### src/rtl/fk_hop_seq_if.sv
// Signal bundle between the link-controller substate FSM, the hop-selection kernel and fk_hop_seq.
// master = substate/kernel side driving qualifiers, slave = fk_hop_seq.
interface fk_hop_seq_if #(
    parameter int unsigned NSTG   = 6,
    parameter int unsigned NCNT_W = 6,
    parameter int unsigned ECNT_W = 5,
    parameter int unsigned TO_W   = 8
);
    logic              fkset_p;
    logic              txbit_period;
    logic              rxbit_period;
    logic              half_tslot_p;
    logic              tslot_p;
    logic              start_p;
    logic [NSTG-1:0]   stg_act;
    logic [NSTG-1:0]   stg_ok;
    logic [NSTG-1:0]   stg_fail;
    logic              ecnt_clr;
    logic              ecnt_inc;
    logic [TO_W-1:0]   to_slots;
    logic [NSTG-1:0]   fk_stage;
    logic              fk_any;
    logic [NCNT_W-1:0] ncnt;
    logic [ECNT_W-1:0] ecnt;
    logic [1:0]        retry_cnt;
    logic              done_p;
    logic              abort_p;

    modport master (
        output fkset_p, txbit_period, rxbit_period, half_tslot_p, tslot_p, start_p,
               stg_act, stg_ok, stg_fail, ecnt_clr, ecnt_inc, to_slots,
        input  fk_stage, fk_any, ncnt, ecnt, retry_cnt, done_p, abort_p
    );

    modport slave (
        input  fkset_p, txbit_period, rxbit_period, half_tslot_p, tslot_p, start_p,
               stg_act, stg_ok, stg_fail, ecnt_clr, ecnt_inc, to_slots,
        output fk_stage, fk_any, ncnt, ecnt, retry_cnt, done_p, abort_p
    );
endinterface

### src/rtl/fk_hop_seq.sv
// Advance-hop token sequencer: one-hot next-frequency token running one stage ahead of the substate.
// Optional idle-timeout abort is built only when FKSEQ_TIMEOUT_EN is defined.
module fk_hop_seq #(
    parameter int unsigned     NSTG      = 6,
    parameter logic [NSTG-1:0] HALF_MASK = 6'b100000,
    parameter int unsigned     NCNT_W    = 6,
    parameter int unsigned     ECNT_W    = 5,
    parameter int unsigned     RETRY_MAX = 3,
    parameter int unsigned     TO_W      = 8
) (
    input  logic        clk_6M,
    input  logic        rst,
    fk_hop_seq_if.slave bus
);
    typedef enum logic {ST_IDLE, ST_RUN} state_t;

    localparam logic [1:0]      RMAX    = 2'(RETRY_MAX);
    localparam logic [NSTG-1:0] STG_GT0 = {{(NSTG-1){1'b1}}, 1'b0};

    state_t            r_state, w_state_nxt;
    logic [NSTG-1:0]   r_stage, w_stage_nxt;
    logic [NCNT_W-1:0] r_ncnt, w_ncnt_nxt;
    logic [ECNT_W-1:0] r_ecnt;
    logic [1:0]        r_retry, w_retry_nxt;
    logic              r_done, w_done_nxt;
    logic              r_abort, w_abort_nxt;
    logic              w_tok_chg;
    logic              w_fk_chg;
    logic              w_adv;
    logic              w_fail;
    logic              w_to_hit;
    logic [NSTG-1:0]   w_chg, w_chg_up, w_ok_v, w_fail_v;

    assign w_fk_chg = bus.fkset_p & ~(bus.txbit_period | bus.rxbit_period);
    assign w_chg    = (HALF_MASK & {NSTG{bus.half_tslot_p}}) | (~HALF_MASK & {NSTG{w_fk_chg}});

    // Edge that lets stage i move on: entry edge of stage i+1, or fk_chg_p for the final stage.
    assign w_chg_up = {w_fk_chg, w_chg[NSTG-1:1]};
    assign w_ok_v   = r_stage & bus.stg_act & bus.stg_ok & w_chg_up;
    assign w_fail_v = r_stage & bus.stg_act & bus.stg_fail & ~bus.stg_ok & STG_GT0 & {NSTG{w_fk_chg}};
    assign w_adv    = |w_ok_v;
    assign w_fail   = |w_fail_v;

`ifdef FKSEQ_TIMEOUT_EN
    logic [TO_W-1:0] r_idle, w_idle_inc;

    assign w_idle_inc = (r_idle == '1) ? r_idle : r_idle + 1'b1;
    assign w_to_hit   = (r_state == ST_RUN) && (bus.to_slots != '0) && bus.tslot_p
                        && (w_idle_inc >= bus.to_slots);

    always_ff @(posedge clk_6M) begin
        if (rst || w_tok_chg || (r_state != ST_RUN)) begin
            r_idle <= '0;
        end else if (bus.tslot_p) begin
            r_idle <= w_idle_inc;
        end
    end
`else
    logic w_unused_to;

    assign w_unused_to = ^bus.to_slots;
    assign w_to_hit    = 1'b0;
`endif

    always_comb begin
        w_stage_nxt = r_stage;
        w_ncnt_nxt  = r_ncnt;
        w_retry_nxt = r_retry;
        w_done_nxt  = 1'b0;
        w_abort_nxt = 1'b0;
        w_tok_chg   = 1'b0;
        if (bus.start_p) begin
            w_stage_nxt = NSTG'(1);
            w_ncnt_nxt  = NCNT_W'(1);
            w_retry_nxt = '0;
            w_tok_chg   = 1'b1;
        end else if ((w_fail && (r_retry >= RMAX)) || w_to_hit) begin
            w_stage_nxt = '0;
            w_abort_nxt = 1'b1;
            w_tok_chg   = 1'b1;
        end else if (w_fail) begin
            w_stage_nxt = r_stage >> 1;
            w_retry_nxt = r_retry + 2'd1;
            w_tok_chg   = 1'b1;
        end else if (w_adv) begin
            // Shifting out of the top stage is completion.
            w_stage_nxt = r_stage << 1;
            w_tok_chg   = 1'b1;
            if (r_stage[NSTG-1]) begin
                w_done_nxt = 1'b1;
            end else begin
                w_ncnt_nxt = r_ncnt + 1'b1;
            end
        end
        w_state_nxt = (|w_stage_nxt) ? ST_RUN : ST_IDLE;
    end

    always_ff @(posedge clk_6M) begin
        if (rst) begin
            r_state <= ST_IDLE;
            r_stage <= '0;
            r_ncnt  <= '0;
            r_retry <= '0;
            r_done  <= 1'b0;
            r_abort <= 1'b0;
        end else begin
            r_state <= w_state_nxt;
            r_stage <= w_stage_nxt;
            r_ncnt  <= w_ncnt_nxt;
            r_retry <= w_retry_nxt;
            r_done  <= w_done_nxt;
            r_abort <= w_abort_nxt;
        end
    end

    always_ff @(posedge clk_6M) begin
        if (rst || bus.ecnt_clr) begin
            r_ecnt <= '0;
        end else if (bus.ecnt_inc && bus.tslot_p) begin
            r_ecnt <= r_ecnt + 1'b1;
        end
    end

    assign bus.fk_stage  = r_stage;
    assign bus.fk_any    = (r_state == ST_RUN);
    assign bus.ncnt      = r_ncnt;
    assign bus.ecnt      = r_ecnt;
    assign bus.retry_cnt = r_retry;
    assign bus.done_p    = r_done;
    assign bus.abort_p   = r_abort;
endmodule

### src/flat_wrapper.sv
// flat-port wrapper written by rule: the top's interface ports become plain ports
module fk_hop_seq_flat 
#(
    parameter int unsigned     NSTG      = 6,
    parameter logic [NSTG-1:0] HALF_MASK = 6'b100000,
    parameter int unsigned     NCNT_W    = 6,
    parameter int unsigned     ECNT_W    = 5,
    parameter int unsigned     RETRY_MAX = 3,
    parameter int unsigned     TO_W      = 8
)
  (clk_6M, rst, bus_fkset_p, bus_txbit_period, bus_rxbit_period, bus_half_tslot_p, bus_tslot_p, bus_start_p, bus_stg_act, bus_stg_ok, bus_stg_fail, bus_ecnt_clr, bus_ecnt_inc, bus_to_slots, bus_fk_stage, bus_fk_any, bus_ncnt, bus_ecnt, bus_retry_cnt, bus_done_p, bus_abort_p);
  fk_hop_seq_if #(.NSTG(NSTG), .NCNT_W(NCNT_W), .ECNT_W(ECNT_W), .TO_W(TO_W)) bus_i ();
  input  logic clk_6M;
  input  logic rst;
  input wire logic [$bits(bus_i.fkset_p)-1:0] bus_fkset_p;
  input wire logic [$bits(bus_i.txbit_period)-1:0] bus_txbit_period;
  input wire logic [$bits(bus_i.rxbit_period)-1:0] bus_rxbit_period;
  input wire logic [$bits(bus_i.half_tslot_p)-1:0] bus_half_tslot_p;
  input wire logic [$bits(bus_i.tslot_p)-1:0] bus_tslot_p;
  input wire logic [$bits(bus_i.start_p)-1:0] bus_start_p;
  input wire logic [$bits(bus_i.stg_act)-1:0] bus_stg_act;
  input wire logic [$bits(bus_i.stg_ok)-1:0] bus_stg_ok;
  input wire logic [$bits(bus_i.stg_fail)-1:0] bus_stg_fail;
  input wire logic [$bits(bus_i.ecnt_clr)-1:0] bus_ecnt_clr;
  input wire logic [$bits(bus_i.ecnt_inc)-1:0] bus_ecnt_inc;
  input wire logic [$bits(bus_i.to_slots)-1:0] bus_to_slots;
  output wire logic [$bits(bus_i.fk_stage)-1:0] bus_fk_stage;
  output wire logic [$bits(bus_i.fk_any)-1:0] bus_fk_any;
  output wire logic [$bits(bus_i.ncnt)-1:0] bus_ncnt;
  output wire logic [$bits(bus_i.ecnt)-1:0] bus_ecnt;
  output wire logic [$bits(bus_i.retry_cnt)-1:0] bus_retry_cnt;
  output wire logic [$bits(bus_i.done_p)-1:0] bus_done_p;
  output wire logic [$bits(bus_i.abort_p)-1:0] bus_abort_p;
  assign bus_i.fkset_p = bus_fkset_p;
  assign bus_i.txbit_period = bus_txbit_period;
  assign bus_i.rxbit_period = bus_rxbit_period;
  assign bus_i.half_tslot_p = bus_half_tslot_p;
  assign bus_i.tslot_p = bus_tslot_p;
  assign bus_i.start_p = bus_start_p;
  assign bus_i.stg_act = bus_stg_act;
  assign bus_i.stg_ok = bus_stg_ok;
  assign bus_i.stg_fail = bus_stg_fail;
  assign bus_i.ecnt_clr = bus_ecnt_clr;
  assign bus_i.ecnt_inc = bus_ecnt_inc;
  assign bus_i.to_slots = bus_to_slots;
  assign bus_fk_stage = bus_i.fk_stage;
  assign bus_fk_any = bus_i.fk_any;
  assign bus_ncnt = bus_i.ncnt;
  assign bus_ecnt = bus_i.ecnt;
  assign bus_retry_cnt = bus_i.retry_cnt;
  assign bus_done_p = bus_i.done_p;
  assign bus_abort_p = bus_i.abort_p;
  fk_hop_seq #(.NSTG(NSTG), .HALF_MASK(HALF_MASK), .NCNT_W(NCNT_W), .ECNT_W(ECNT_W), .RETRY_MAX(RETRY_MAX), .TO_W(TO_W)) u_core (.clk_6M(clk_6M), .rst(rst), .bus(bus_i));
endmodule
### config.mk
export PLATFORM = asap7
export DESIGN_NAME = fk_hop_seq_flat
export DESIGN_NICKNAME = d
export VERILOG_FILES = /design/src/rtl/fk_hop_seq_if.sv /design/src/rtl/fk_hop_seq.sv /design/src/flat_wrapper.sv
export SDC_FILE = /design/constraint.sdc
export NUM_CORES = 1
export LEC_CHECK = 0
export BUFFER_PORTS_ARGS = -buffer_cell BUFx3_ASAP7_75t_R
export CELL_PAD_IN_SITES_DETAIL_PLACEMENT = 1
export CELL_PAD_IN_SITES_GLOBAL_PLACEMENT = 1
export CORE_MARGIN = 1.5
export CORE_UTILIZATION = 30
export CORNER = WC
export CTS_CLUSTER_DIAMETER = 5
export DETAILED_ROUTE_END_ITERATION = 7
export PLACE_DENSITY_LB_ADDON = 0.1
export SLEW_MARGIN = 20
export SYNTH_ARGS = -nofsm -noshare
export SYNTH_HDL_FRONTEND = slang
export SYNTH_SLANG_ARGS = --single-unit
### constraint.sdc
# times in ps, capacitances in fF
create_clock -name clk_6M -period 585 [get_ports clk_6M]
set_clock_uncertainty 10 [all_clocks]
set_input_delay 117 -clock clk_6M [delete_from_list [all_inputs] [get_ports clk_6M]]
set_output_delay 117 -clock clk_6M [all_outputs]
set_load 1 [all_outputs]
# == Word level (Yosys, flattened, before mapping) ==
# Index checks and enable logic that the tools add are counted.
# Widths: inputs -> output; s select.
# word_totals
regBits,22
word_cells,54
output_inout_bits,22
# classes
n_mux,12
n_addsub,3
magnitude_cmp,1
reduce_logical,12
n_eq_ne,3
bitwise_logic,15
# ops
operator,n
$and 6x6->6,6
$mux 6,4
$reduce_or 6->1,3
$reduce_or 10->1,1
$mux 1,8
$reduce_and 4->1,2
$add 6x1->6 const B,1
$ne 2x2->1 const B,3
$not 6->6,1
$or 6x5->6,1
$add 5x1->5 const B,1
$not 1->1,5
$add 2x1->2 const B,1
$ge 2x2->1 const B,1
$logic_and 1x1->1,2
$reduce_and 2->1,1
$reduce_bool 2->1,1
$reduce_or 2->1,1
$and 1x1->1,1
$logic_or 1x1->1,1
$or 1x1->1,1

# == Depth between registers and ports, before layout ==
# Gate-level depths: netlist of run 1.
# depth
depth_word,12
depth_mapped,7

# == Least setup slack after synthesis of run 1 ==
# Ideal clock, no wire load.
# synth_path
path_type,reg2reg
start,reg u_core.r_stage[5] (netlist: u_core.bus.fk_stage[5])
end,reg u_core.r_state (netlist: u_core.bus.fk_any)
synth_period_minus_slack_ps,476.6
arrival_ps,456.8
path_stages_with_launch,8
path_buffers,0
t_required_ps,565.1
path_slack_ps,108.4
path_cell_list,DFFHQNx1 > INVx4 > AO33x2 > OR5x1 > OA211x2 > AO32x1 > AO221x1 > OA31x2
# synth_via
elab_chain_cells,10
# synth_rtl
item,line_no,text
from (decl),fk_hop_seq.sv:21,"logic [NSTG-1:0] r_stage, w_stage_nxt;"
from (signal assigned),fk_hop_seq.sv:108,r_stage <= w_stage_nxt;
$and 6x6->6,"fk_hop_seq.sv:39, fk_hop_seq.sv:40",
$and 6x6->6 (on tied branches) (2 in series),"fk_hop_seq.sv:39, fk_hop_seq.sv:40",
$reduce_or 6->1 / $and 6x6->6 (equally long branches),"fk_hop_seq.sv:41, fk_hop_seq.sv:40",
$mux 6 / $reduce_or 6->1 (equally long branches),"fk_hop_seq.sv:85, fk_hop_seq.sv:42",
$mux 6 / $logic_and 1x1->1 (equally long branches),"fk_hop_seq.sv:81, fk_hop_seq.sv:77",
$mux 6 *,fk_hop_seq.sv:77,end else if ((w_fail && (r_retry >= RMAX)) || w_to_hit) begin
$mux 6 *,fk_hop_seq.sv:72,if (bus.start_p) begin
$reduce_or 6->1 *,fk_hop_seq.sv:95,w_state_nxt = (|w_stage_nxt) ? ST_RUN : ST_IDLE;
$mux 1 *,fk_hop_seq.sv:95,
to (signal assigned),fk_hop_seq.sv:107,r_state <= w_state_nxt;
to (decl),fk_hop_seq.sv:20,"state_t r_state, w_state_nxt;"
# Mark *: on every way between the ends. The rest lies on a longest branch, timed or not.
# A chain may end at the register's enable or synchronous reset.

# == Worst setup path after layout of run 1 ==
# layout_path
start,reg u_core.r_stage[5] (netlist: u_core.bus.fk_stage[5])
end,reg u_core.r_ncnt[5] (netlist: u_core.bus.ncnt[5])
# layout_via
elab_chain_cells,8
# layout_rtl
item,line_no,text
$and 6x6->6,"fk_hop_seq.sv:39, fk_hop_seq.sv:40",
$and 6x6->6 (3 in series),fk_hop_seq.sv:40,assign w_fail_v = r_stage & bus.stg_act & bus.stg_fail & ~bus.stg_ok & STG_GT0 & {NSTG{w_fk_chg}};
$reduce_or 6->1,fk_hop_seq.sv:42,assign w_fail = |w_fail_v;
$logic_and 1x1->1,fk_hop_seq.sv:77,
$not 1->1 (no source line),n/a,
$reduce_and 4->1 (no source line) *,n/a,
to (signal assigned),fk_hop_seq.sv:109,r_ncnt <= w_ncnt_nxt;
to (decl),fk_hop_seq.sv:22,"logic [NCNT_W-1:0] r_ncnt, w_ncnt_nxt;"
# Marks and branches as above.

==> results.yml, run 1 <==
synth:
  yosys.cell_count.top_type: "INVx1"
  synth_area_per_cell_um2: 0.118
  synth_xor_area_share_pct: 3.29
  synth_ff_type: "DFFHQNx1"
  yosys.area_share.simple_pct: 33.8
  synth_common_cells: "INVx1, DFFHQNx1, AND2x2"
  netlist_instances: 165
  yosysSeqAreaShare_pct: 32.9
  yosysUniqueCellTypes: 34
  synth_compound_area_share_pct: 20.0
  async_flop_share_pct: 0
  ys_warn_count: 1
  ys_top_cells_by_area: "DFFHQNx1, INVx1, AND2x2"
  synth_top_area_share_pct: 32.9
  synth_top_area_cell: "DFFHQNx1"
  synth_area_um2: 19.5
  yosys.area_share.adder_pct: 0
  syn_nets: 201
  synth_seq_cells: 22
  synth_comb_area_leader: "simple AND/OR/NAND/NOR gates"
clocking:
  holdBufCountCts: 0
  clock_path_buffers: 2
  cts_tree: "done"
  cts.htree.levels: 1
  clock-sinks: 22
  clkLatencyLatePin_ps: 74
  cts_resized: 0
  cts-root-buf: "BUFx2"
  cts_setup_buffers: 0
  cts_made_buffers: 3
  cts.clk_slew.worst_paths_ps: 65
drt:
  m2_length_um: 190
  drcViolationCount: 0
  first_pass_iters: 3
  viasPerCell: 6.12
  drt_iter0_markers: 31
  m4WireLength_um: 38
  wirelength_um: 505
  drtAntennaViolNets: 0
  vias: 1672
  top_layer: "M5"
  m3_wirelength_um: 243
  wl_per_cell_um: 1.85
timing:
  finalSetupViolations: 0
  setup_tns_ps: 0
  hold_violations: 0
  rsz0062_at_grt: "no"
  fin_crit_ps: 507
  tightest_slew_ps: 97.4
  slew_headroom_pct: 69.6
  fmax_mhz: 1970
  hold_slack_ps: 44.7
  slew_viol_final: 0
  fin_crit_sh_pct: 86.7
place:
  gp_congestion: 0.528
  hpwl_um: 433
  place_inst: 269
  port-buffer-count: 48
hold_path:
  hp-class: "primary input to flip-flop"
floorplan:
  die_h_um: 11.1
  die_w_um: 11.1
  core_um2: 63.0
  fp-row-count: 29
  die-area_um2: 122
  io-pin-count: 58
  start_util_pct: 31.0
layout:
  finalNonFillerCells: 273
  syn_to_final_growth_pct: 30.9
  drive_gt1_share_pct: 46.5
  nets: 252
  final_util_pct: 40.6
  fillers: 425
  antenna_cells: 0
setup_path:
  cp.required_ps: 634
  worstSetupPathType: "flip-flop to flip-flop"
  rrSetupSlack_ps: 78
  crit_path_end_kind: "flip-flop"
  crit_fanout: 8
  start_kind: "flip-flop"
  cp.arrival_ps: 556
global_routing:
  grt_max_degree: 14
  grt_pass1_wl_um: 791
  grt_pass1_vias: 1737
  grt_remaining_overflow: 0
  grt.total_usage_pct: 5.02
outcome:
  status: "complete, no violations"
flow_run:
  max_cap_violations: 0
pwr:
  power.leakage_nw: 362
  power_density_nw_per_um2: 2430
  max-vdd-ir-drop_mv: 0.861
[cells in the final DEF, fill, tap and decap left out, drive strengths merged]
master / netlist / final
AND3: 10 / 10
OA211: 4 / 4
NOR2: 8 / 8
OAI21: 3 / 3
OR3: 8 / 8
AO211: 1 / 1
OA31: 2 / 2
AO33: 2 / 2
AOI21: 2 / 2
INV: 38 / 39
OR5: 3 / 3
XNOR2: 4 / 4
AO221: 1 / 1
AO32: 3 / 3
AND4: 6 / 6
NAND3: 1 / 1
AO21: 2 / 2
AND2: 11 / 11
OR4: 9 / 9
NAND2: 7 / 7
OR2: 7 / 7
OA33: 1 / 1
AOI22: 1 / 1
BUF: 2 / 51
OA222: 1 / 1
OA21: 4 / 4
AOI211: 2 / 2
DFFHQN: 22 / 22
[metrics by stage]
| stage | instance area (µm²) | worst slack (ps) | power (mW) |
|---|---|---|---|
| 6_report | 25.6 | 78.0 | 0.0621 |
| 5_1_grt | 25.6 | 59.8 | 0.0639 |
| 4_1_cts | 25.6 | 74.0 | 0.0628 |
| 3_5_place_dp | 25.3 | 68.9 | 0.0475 |
| 3_3_place_gp | 25.3 | 71.1 | 0.0474 |
| 2_1_floorplan | 19.5 | 108 | 0.0424 |
[layout make-up]
class                      count  area [µm²]  area share, %
clock buffer                   3       0.219          0.856
clock inverter                 1      0.0729          0.285
inverter                      38        1.81           7.07
multi-input combinational    103        11.2           43.6
sequential                    22        6.42           25.1
tap                           58        1.69           6.62
timing repair buffer          48        4.20           16.4
[cells by family (layout without fill, tap and decap cells)]
kind of cell,Yosys count,in the layout
AO/OA/AOI/OAI,29,29
XOR/XNOR,4,4
buffers and inverters,40,90
flip-flops,22,22
AND/OR/NAND/NOR,70,70
[worst paths after layout]
kind	startpoint	end	cells past startpoint
worst max-delay path	u_core.bus.fk_stage[5]	u_core.bus.ncnt[5]	7
worst min-delay path	rst	u_core.bus.ncnt[5]	2
worst max register to register	u_core.bus.fk_stage[5]	u_core.bus.ncnt[5]	7
worst min register to register	u_core.bus.ncnt[3]	u_core.bus.ncnt[3]	1
[where the power goes]
group	switching, mW	internal (mW)	total (mW)
combinational	0.00422	0.00573	0.0102
sequential	0.000429	0.0353	0.0358
clock	0.0113	0.00477	0.0161
[state kept, by name, indices dropped and copies added (netlist names)]
name	cells
u_core.bus.abort_p	1
u_core.bus.ncnt	6
u_core.bus.ecnt	5
u_core.bus.fk_stage	6
u_core.bus.fk_any	1
u_core.bus.done_p	1
u_core.bus.retry_cnt	2
[per-layer routing]
metal	track usage (%)	vias to the layer above
M1	-	671
M4	1.86	35
M3	10.5	91
M2	9.87	875
M7	0	-
M5	2.19	0
M6	0	0
[worst max-delay path: stages (launching register included)]
cell	delay, ps
DFFHQNx1	126
INVx4	34
AO33x2	56
OA31x2	56
NOR2x1	28
OR5x1	91
OR4x1	65
AOI211x1	23
(Power assumes the default switching activity.)
==> run 2: changes to the inputs <==
- PLACE_DENSITY_LB_ADDON: 0.1 -> 0.08
==> run 2 against run 1 <==
Sequential cell count unchanged; critical path depth unchanged; cell area unchanged; sequential share of layout area unchanged; final cell count unchanged; largest power group unchanged; largest cell class unchanged; clock power about the same; combinational power about the same.
==> results.yml, run 2 (same netlist as run 1, synthesis figures left out) <==
drt:
  drtAntennaViolNets: 0
  first_pass_iters: 2
  wirelength_um: 506
  drcViolationCount: 0
  drt_iter0_markers: 14
  vias: 1677
  wl_per_cell_um: 1.85
  viasPerCell: 6.14
timing:
  rsz0062_at_grt: "no"
  setup_tns_ps: 0
  tightest_slew_ps: 99.2
  slew_headroom_pct: 69.0
  fmax_mhz: 1960
  fin_crit_sh_pct: 87.2
  slew_viol_final: 0
  hold_violations: 0
  fin_crit_ps: 510
  setup_ws_ps: 74.7
  finalSetupViolations: 0
setup_path:
  rrSetupSlack_ps: 75
  slowest_stage: "DFFHQNx1"
  crit-reg2reg-launch: "u_core.bus.fk_stage[5]"
  crit_fanout: 8
  path_cells: "INVx4, AO33x2, OR5x1, OA211x2, AO32x1, AO221x1, OA31x2"
  worstReg2RegEnd: "u_core.bus.fk_any"
  startpoint: "u_core.bus.fk_stage[5]"
  start_kind: "flip-flop"
  cpPeakStageDelay_ps: 128
  cp.arrival_ps: 581
  endpoint: "u_core.bus.fk_any"
  crit_path_end_kind: "flip-flop"
  cp.required_ps: 656
  worstSetupPathType: "flip-flop to flip-flop"
  r2r_cells: 7
floorplan:
  die-area_um2: 122
  fp-row-count: 29
  io-pin-count: 58
  start_util_pct: 31.0
  core_um2: 63.0
  die_w_um: 11.1
  die_h_um: 11.1
layout:
  drive_gt1_share_pct: 46.5
  final_common_cell: "BUFx3"
  final_util_pct: 40.6
  fillers: 425
  regArea_um2: 6.42
  nets: 252
  mostFrequentLayoutCells: "BUFx3, INVx1, DFFHQNx1"
  syn_to_final_growth_pct: 30.9
  finalNonFillerCells: 273
  multiInputGateArea_um2: 11.2
  antenna_cells: 0
global_routing:
  grt_pass1_wl_um: 800
  grt_remaining_overflow: 0
  grt.total_usage_pct: 5.02
  grt_max_degree: 14
  grt_pass1_vias: 1706
place:
  pre_cts_ws_ps: 68.2
  place_inst: 269
  gp_congestion: 0.529
  port-buffer-count: 48
  hpwl_um: 436
clocking:
  holdBufCountCts: 0
  cts.htree.levels: 1
  cts_resized: 0
  cts_tree: "done"
  clkLatencyLatePin_ps: 72
  clock-sinks: 22
  clock_path_buffers: 2
  cts_made_buffers: 3
  cts.clk_slew.worst_paths_ps: 62
  cts-root-buf: "BUFx2"
  cts_setup_buffers: 0
pwr:
  seqPwrFrac_pct: 57.8
  switching_power_mw: 0.0157
  switching_share_pct: 25.4
  power.leakage_nw: 362
  power_density_nw_per_um2: 2420
  max-vdd-ir-drop_mv: 0.775
  pwr-share-clk_pct: 25.6
  cellInternalPower_mw: 0.0458
  combPwrFrac_pct: 16.6
flow_run:
  max_cap_violations: 0
hold_path:
  hp-class: "primary input to flip-flop"
outcome:
  status: "complete, no violations"
run 2: critical path: cells and delay by family, from the launching register on:
kind / cells / cell delay (ps)
AOI/OAI and AO/OA: 5 / 271
buffers and inverters: 1 / 34
and+or+nand+nor: 1 / 75
DFF: 1 / 128
run 2: cell type report:
cell class                      count  share of cell area, %
Clock buffer                        3                  0.856
Clock inverter                      1                  0.285
Inverter                           38                   7.07
Timing Repair Buffer               48                   16.4
Multi-Input combinational cell    103                   43.6
Sequential cell                    22                   25.1
Tap cell                           58                   6.62
run 2: power by group through the flow:
stage | combinational [mW] | sequential [mW] | clock, mW
floorplan | 0.00523 | 0.0372 | 0
global placement | 0.0101 | 0.0372 | 0
detailed placement | 0.0103 | 0.0373 | 0
CTS | 0.0103 | 0.0358 | 0.0166
global route | 0.0108 | 0.0358 | 0.0175
finish | 0.0102 | 0.0358 | 0.0159
run 2: worst min-delay path by stage:
stage,end,start,cells past startpoint,slack [ps]
floorplan,u_core.bus.ncnt[3],u_core.bus.ncnt[3],1,74
global placement,u_core.bus.ncnt[3],u_core.bus.ncnt[3],1,80
detailed placement,u_core.bus.ncnt[3],u_core.bus.ncnt[3],1,81
CTS,u_core.bus.ncnt[5],rst,2,45
global route,u_core.bus.ncnt[5],rst,2,42
finish,u_core.bus.ncnt[5],rst,2,47
run 2: per-layer routing:
metal / vias to the layer above / GRT usage (%) / wire length (µm)
M1: 671 / - / -
M2: 881 / 10.1 / 192
M3: 84 / 10.2 / 242
M4: 41 / 1.83 / 33
M5: 0 / 2.29 / 37
M6: 0 / 0 / 0
M7: - / 0 / 0
run 2: metrics by stage:
| step | power, mW | area, µm² | hold WS [ps] |
|---|---|---|---|
| after global routing | 0.0642 | 25.6 | 42.5 |
| after floorplan | 0.0424 | 19.5 | 74.0 |
| final | 0.0619 | 25.6 | 46.6 |
| after CTS | 0.0627 | 25.6 | 44.7 |
| after global placement | 0.0473 | 25.3 | 79.8 |
| after detailed placement | 0.0476 | 25.3 | 81.2 |
